### src/rtl/bch_serial_encoder.sv
// Bit-serial systematic BCH encoder: K info bits pass through, then PAR LFSR parity bits.
// Define BCH_ENC_FRAME_CNT_EN to add the 16-bit frame_cnt output.

// DVB-S2 t=12 generator: product of g1..g12 over GF(2), x^192 term dropped.
function automatic logic [191:0] bch_dvbs2_t12_gpoly();
    logic [11:0][16:0] g;
    logic [192:0]      prod;
    logic [192:0]      acc;
    g[0]  = 17'h1002D;
    g[1]  = 17'h10173;
    g[2]  = 17'h10FBD;
    g[3]  = 17'h15A55;
    g[4]  = 17'h11F2F;
    g[5]  = 17'h1F7B5;
    g[6]  = 17'h1AF65;
    g[7]  = 17'h17367;
    g[8]  = 17'h10EA1;
    g[9]  = 17'h175A7;
    g[10] = 17'h13A2D;
    g[11] = 17'h11AE3;
    prod  = 193'd1;
    for (int i = 0; i < 12; i++) begin
        acc = '0;
        for (int j = 0; j < 17; j++) begin
            if (g[i][j]) acc = acc ^ (prod << j);
        end
        prod = acc;
    end
    return prod[191:0];
endfunction

module bch_serial_encoder #(
    parameter int unsigned    N     = 16200,
    parameter int unsigned    PAR   = 192,
    parameter logic [PAR-1:0] GPOLY = PAR'(bch_dvbs2_t12_gpoly())
) (
    input  logic        CLK,
    input  logic        reset,
    input  logic        R,
    input  logic        R_valid,
    input  logic        sof_in,
    output logic        ready,
    output logic        C1,
    output logic        C1_valid,
    output logic        sof_out,
    output logic        eof_out,
    output logic        abort
`ifdef BCH_ENC_FRAME_CNT_EN
    ,
    output logic [15:0] frame_cnt
`endif
);

    localparam int unsigned    K       = N - PAR;
    localparam int unsigned    ICW     = $clog2(N + 1);
    localparam int unsigned    PCW     = $clog2(PAR + 1);
    localparam logic [ICW-1:0] KLast   = ICW'(K - 1);
    localparam logic [PCW-1:0] ParLast = PCW'(PAR - 1);

    typedef enum logic [1:0] {StIdle, StInfo, StParity} state_e;

    state_e         state;
    logic [PAR-1:0] lfsr;
    logic [PAR-1:0] lfsr_base;
    logic [PAR-1:0] lfsr_step;
    logic [ICW-1:0] info_cnt;
    logic [PCW-1:0] par_cnt;
    logic           xfer;
    logic           fb;

    assign ready = (state != StParity);
    assign xfer  = R_valid & ready;

    // A sof transfer starts the division from an empty remainder.
    always_comb begin
        lfsr_base = sof_in ? '0 : lfsr;
        fb        = R ^ lfsr_base[PAR-1];
        lfsr_step = {lfsr_base[PAR-2:0], 1'b0} ^ (fb ? GPOLY : '0);
    end

    always_ff @(posedge CLK) begin
        if (reset) begin
            state    <= StIdle;
            lfsr     <= '0;
            info_cnt <= '0;
            par_cnt  <= '0;
            C1       <= 1'b0;
            C1_valid <= 1'b0;
            sof_out  <= 1'b0;
            eof_out  <= 1'b0;
            abort    <= 1'b0;
        end else begin
            C1_valid <= 1'b0;
            sof_out  <= 1'b0;
            eof_out  <= 1'b0;
            abort    <= 1'b0;
            unique case (state)
                StIdle: begin
                    if (xfer && sof_in) begin
                        lfsr     <= lfsr_step;
                        C1       <= R;
                        C1_valid <= 1'b1;
                        sof_out  <= 1'b1;
                        info_cnt <= ICW'(1);
                        state    <= StInfo;
                    end
                end
                StInfo: begin
                    if (xfer) begin
                        lfsr     <= lfsr_step;
                        C1       <= R;
                        C1_valid <= 1'b1;
                        if (sof_in) begin
                            // Restart: this bit becomes bit 1 of a new frame.
                            abort    <= 1'b1;
                            sof_out  <= 1'b1;
                            info_cnt <= ICW'(1);
                        end else if (info_cnt == KLast) begin
                            info_cnt <= '0;
                            par_cnt  <= '0;
                            state    <= StParity;
                        end else begin
                            info_cnt <= info_cnt + 1'b1;
                        end
                    end
                end
                StParity: begin
                    C1       <= lfsr[PAR-1];
                    C1_valid <= 1'b1;
                    lfsr     <= {lfsr[PAR-2:0], 1'b0};
                    if (par_cnt == ParLast) begin
                        par_cnt <= '0;
                        eof_out <= 1'b1;
                        state   <= StIdle;
                    end else begin
                        par_cnt <= par_cnt + 1'b1;
                    end
                end
                default: state <= StIdle;
            endcase
        end
    end

`ifdef BCH_ENC_FRAME_CNT_EN
    always_ff @(posedge CLK) begin
        if (reset) begin
            frame_cnt <= '0;
        end else if (state == StParity && par_cnt == ParLast) begin
            frame_cnt <= frame_cnt + 16'd1;
        end
    end
`endif

endmodule

### config.mk
export PLATFORM = ihp-sg13g2
export DESIGN_NAME = bch_serial_encoder
export DESIGN_NICKNAME = d
export VERILOG_FILES = /design/src/rtl/bch_serial_encoder.sv
export SDC_FILE = /design/constraint.sdc
export NUM_CORES = 1
export LEC_CHECK = 0
export ABC_AREA = 1
export BUFFER_PORTS_ARGS = -buffer_cell sg13g2_buf_2
export CORE_UTILIZATION = 50
export CTS_CLUSTER_DIAMETER = 200
export DETAILED_ROUTE_END_ITERATION = 8
export HOLD_SLACK_MARGIN = 0.02
export PLACE_DENSITY = 0.79
export SLEW_MARGIN = 20
export SYNTH_ARGS = -nofsm -noshare
export SYNTH_HDL_FRONTEND = slang
export SYNTH_SLANG_ARGS = --single-unit
export TNS_END_PERCENT = 20
### constraint.sdc
create_clock -name CLK -period 1.4 [get_ports CLK]
set_input_delay 0.28 -clock CLK [delete_from_list [all_inputs] [get_ports CLK]]
set_output_delay 0.28 -clock CLK [all_outputs]
set_load 0.02 [all_outputs]
; ---- Yosys cells after proc, flatten, opt, wreduce, memory -nomap -nowiden
; Cells that the tools add are included.
[totals]
word_cells = 68
input_bits = 5
ff_bits = 221
[op_classes]
muxes = 31
n_eq_ne = 10
n_bitwise = 5
reduce_logical = 11
n_addsub = 2
[ops]
columns = op, n
row1 = $mux 192, 3
row2 = $pmux 192 s3, 1
row3 = $xor 192x191->192, 1
row4 = $mux 191, 1
row5 = $mux 14, 4
row6 = $mux 8, 4
row7 = $pmux 14 s2, 1
row8 = $pmux 8 s2, 1
row9 = $add 14x1->14 const B, 1
row10 = $eq 14x14->1 const B, 1
row11 = $ne 2x2->1 const B, 6
row12 = $mux 2, 5
row13 = $add 8x1->8 const B, 1
row14 = $eq 8x8->1 const B, 1
row15 = $mux 1, 7
row16 = $pmux 1 s3, 2
row17 = $pmux 2 s3, 1
row18 = $reduce_and 3->1, 2
row19 = $reduce_and 5->1, 1
row20 = $reduce_and 4->1, 1
row21 = $reduce_bool 2->1, 2
row22 = $reduce_or 2->1, 2
row23 = $reduce_bool 3->1, 1
row24 = $eq 2x1->1 const B, 1
row25 = other kinds (7), 8

; ---- Logic depth before layout (Yosys ltp)
[logic_depth]
ltp_word = 6
depth_mapped = 11
mapped_depth_nobuf = 10

; ---- Worst setup path after synthesis
; No wires, ideal clock.
[synth_path]
kind = flip-flop to flip-flop
from = register state[1]
to = register lfsr[113]
path_stages_with_launch = 12
setup_slack_ns = 0.249
arrival_time_ns = 1.024
synth_period_minus_slack_ns = 1.151
path_cell_list = dfrbpq_1 > inv_4 > nor2_1 > buf_4 > inv_2 > o21ai_1 > a21o_1 > buf_2 > buf_8 > buf_4 > xnor2_1 > a21oi_1
[synth_via]
elab_chain_cells = 5
[synth_lines]
columns = item, line_no
row1 = start: declaration, 62  ; state_e state;
row2 = start signal: assignment, 83  ; state <= StIdle;
row3 = start signal: assignment, 105  ; state <= StInfo;
row4 = start signal: assignment, 121  ; state <= StParity;
row5 = $ne 2x2->1, 71  ; assign ready = (state != StParity);
row6 = $and 1x1->1, 72  ; assign xfer = R_valid & ready;
row7 = $logic_and 1x1->1, 99  ; if (xfer && sof_in) begin
row8 = $ne 2x2->1 (no line), -
row9 = $reduce_and 3->1 (no line), -
row10 = end signal: assignment, 100  ; lfsr <= lfsr_step;
row11 = end signal: assignment, 110  ; lfsr <= lfsr_step;
row12 = end signal: assignment, 130  ; lfsr <= {lfsr[PAR-2:0], 1'b0};
row13 = end: declaration, 63  ; logic [PAR-1:0] lfsr;
; Several ways; a longest one is shown, not always the timed one.
; A chain may end at the register's enable or synchronous reset.

; ---- Worst setup path after layout
[layout_path]
from = register lfsr[191]
to = register lfsr[119]
[layout_via]
elab_chain_cells = 6
[layout_lines]
columns = item, line_no
row1 = $mux 192 (*), 76  ; lfsr_base = sof_in ? '0 : lfsr;
row2 = $xor 1x1->1 (*), 77  ; fb = R ^ lfsr_base[PAR-1];
row3 = $mux 191 (*), 78  ; lfsr_step = {lfsr_base[PAR-2:0], 1'b0} ^ (fb ? GPOLY : '0);
row4 = $xor 192x191->192 (*), 78
row5 = $mux 192 (on tied branches), "109, 99"
row6 = $pmux 192 s3 (*), 97  ; unique case (state)
; Mark *: on every way between the ends. The rest lies on a longest branch, timed or not. The select of a mux whose other input is x is not followed.

==> key figures <==
Timing
  – RSZ-0062 raised after global routing: true
  – Final min period: 1.29 ns
  – TNS Setup: 0 ns
  – Worst setup margin: 0.108 ns
  – Setup violations, final: 0
  – Count of pins over their slew limit: 0
  – Hold slack: 0.267 ns
  – Fin. Hold Viols: 0
  – Worst-Margin Slew: 0.275 ns
  – Clock skew: 0.00882 ns
  – Fmax: 0.774 GHz
  – Relative slew margins: 89.0%
  – Period utilization: 92.3%
  – Pins over their fanout limit: 0

Critical path
  – Crit-path slowest cell: a21o_2
  – Worst Path Max Fanout: 7
  – CP startpoint kind: flop
  – Crit-path max cell delay: 0.21 ns
  – Bufs and invs on worst path: 2
  – Worst path arrival time: 1.46 ns
  – Setup CP Type: flop to flop
  – Top delay family on crit path: compound AO/OA/AOI/OAI gates
  – Crit end category: flop
  – CP Data Required Time: 1.57 ns
  – CP dominant cell by count: buf_2
  – Crit path cell chain: nor2b_1 -> o21ai_1 -> a21o_2 -> buf_2 -> buf_2 -> xnor2_1 -> a21oi_1

CTS
  – Post-CTS setup buffers: 0
  – CTS Hold Bufs: 0
  – Clock Latency Late Sink: 0.31 ns
  – Clk slew on worst S/H paths: 0.03 ns
  – # clock sinks: 221
  – CTS root buf: buf_8
  – CTS tree: built
  – Clk buf depth: 3
  – Max H-tree Level: 2
  – Cts bufs inserted: 33

Power
  – PwrDens: 719 mW/mm^2
  – LEAKAGE: 1040 nW
  – Final Power: 16.7 mW
  – VDD IR-drop max: 9770 uV

Cells and area
  – Share of cells above drive strength 1: 8.47%
  – Fin nets: 1493
  – Fin cells: 1487
  – Inserted Diodes: 0
  – Layout Cell Area excl Fill: 0.0232 mm^2
  – Fillers: 1883
  – Synth-to-Final Area Change: 21.1%
  – Finished Core Util: 61.7%
  – Most frequent cells in the layout: 221 x dfrbpq_1, 221 x tiehi, 208 x a21oi_1

Floorplanning
  – Die area: 0.0533 mm^2
  – Top Ports: 11
  – Core Area: 0.0377 mm^2
  – Height of the die: 231 um
  – Die X: 231 um
  – Starting Density: 50.9%
  – # Taps: 0
  – Row cnt: 51

Routing
  – Detailed Route WL: 29.7 mm
  – Antenna Nets Post-Route: 0
  – Routed len/inst: 20.0 um
  – Vias post-DR: 8183
  – Initial DRC count: 421
  – Via density per instance: 5.50
  – DRC: 0
  – First-pass iteration count of the detailed router: 5

Yosys
  – Seq cells post-synth: 221
  – Post-synthesis cell count: 1136
  – Netlist cell types: 27
  – Top cells by area, synth: dfrbpq_1 56%, a21oi_1 9.8%, xnor2_1 6.4%
  – Register area share after synthesis: 56.5%
  – Synth warn: 1
  – Mean Syn Cell Area: 16.9 um^2
  – Cell taking the most area after synthesis: dfrbpq_1
  – Share of the synthesized area in the top cell type: 56.5%
  – Synthesized area: 0.0192 mm^2

Min path
  – Hold Crit Class: primary input to flop

Placed design
  – Dpl hpwl: 21.8 mm
  – PortBufs: 10
  – Dpl cells: 1453
  – Place WS: -0.0653 ns
  – Dpl cell area: 0.0218 mm^2
  – Final GP Congestion: 0.449

GRT
  – Initial antenna violation count: 0
  – Global route overflow: 0
  – Largest net degree at the start of global routing: 9
  – Overall routing resource usage: 7.42%
  – Vias in the first global route: 8512
  – First-pass GRT wire length: 50.4 mm

Run
  – Max-Cap Viols: 0

Outcome
  – Status: finished, final reports clean
worst reg2reg max path, stage by stage, from the launching register on:
cell and delay [ns]:
dfrbpq_1 0.20, nor2b_1 0.16, o21ai_1 0.10, a21o_2 0.21
buf_2 0.15, buf_2 0.15, xnor2_1 0.11, a21oi_1 0.08
state kept, by name (all words and copies together), names as in the netlist:
| name | count |
|---|---|
| C1 | 1 |
| eof_out | 1 |
| abort | 1 |
| sof_out | 1 |
| info_cnt | 14 |
| C1_valid | 1 |
| state | 2 |
| par_cnt | 8 |
| lfsr | 192 |
routing by layer:
metal   track usage (%)  up-vias  wire [um]
Metal2             19.4     3574      17100
Metal5                0        -          0
Metal3             11.2      103      12300
Metal1                -     4506          -
Metal4                0        0        421
final timing paths:
path                                                 to  slack, ns                     from  cells after the start
worst max register to register   lfsr[119]$_SDFFE_PP0P_       0.11   lfsr[191]$_SDFFE_PP0P_                      7
worst min-delay path                    C1$_SDFFE_PP0P_       0.27                        R                      4
worst min register to register  par_cnt[4]$_SDFFE_PP0P_       0.31  par_cnt[4]$_SDFFE_PP0P_                      2
worst max-delay path             lfsr[119]$_SDFFE_PP0P_       0.11   lfsr[191]$_SDFFE_PP0P_                      7
kinds of logic (layout without fill, tap and decap cells):
group	after synthesis	after routing	synth area share (%)
and+or+nand+nor	401	401	17.0
xor gates and xnor gates	84	84	6.36
other	1	221	0.0379
AOI/OAI and AO/OA	304	304	14.5
DFF	221	221	56.5
buffers and inverters	125	256	5.71
power breakdown:
group / internal [mW] / switching, mW / total [mW]
logic: 0.841 / 1.15 / 1.99
registers: 9.51 / 0.246 / 9.76
clock network: 3.20 / 1.74 / 4.94
layout make-up:
cell class                      count  area (um^2)  share of cell area (%)
Multi-Input combinational cell    789         7250                    31.2
Sequential cell                   221        10800                    46.6
Tie cell                          221         1600                    6.91
Clock buffer                       34         1410                    6.08
Timing Repair Buffer              200         2000                    8.63
Inverter                           22          129                   0.555
synthesized netlist by cell type, drive strengths merged:
cell type	number
dfrbpq	221
a21oi	208
nor2	133
nor3	123
nand2	106
buf	103
o21ai	93
xnor2	84
inv	22
nand3	22
nand2b	6
nor2b	5
a221oi	2
and2	2
nand4	2
a21o	1
nand3b	1
nor4	1
tiehi	1
what timing repair did:
| item | 4_1_cts | 5_1_grt |
|---|---|---|
| hold endpoints to repair | 0 | 0 |
| gates resized for setup | 0 | 5 |
| setup endpoints to repair | 0 | 63 |
Note: power is estimated with default switching activity, not from simulation.
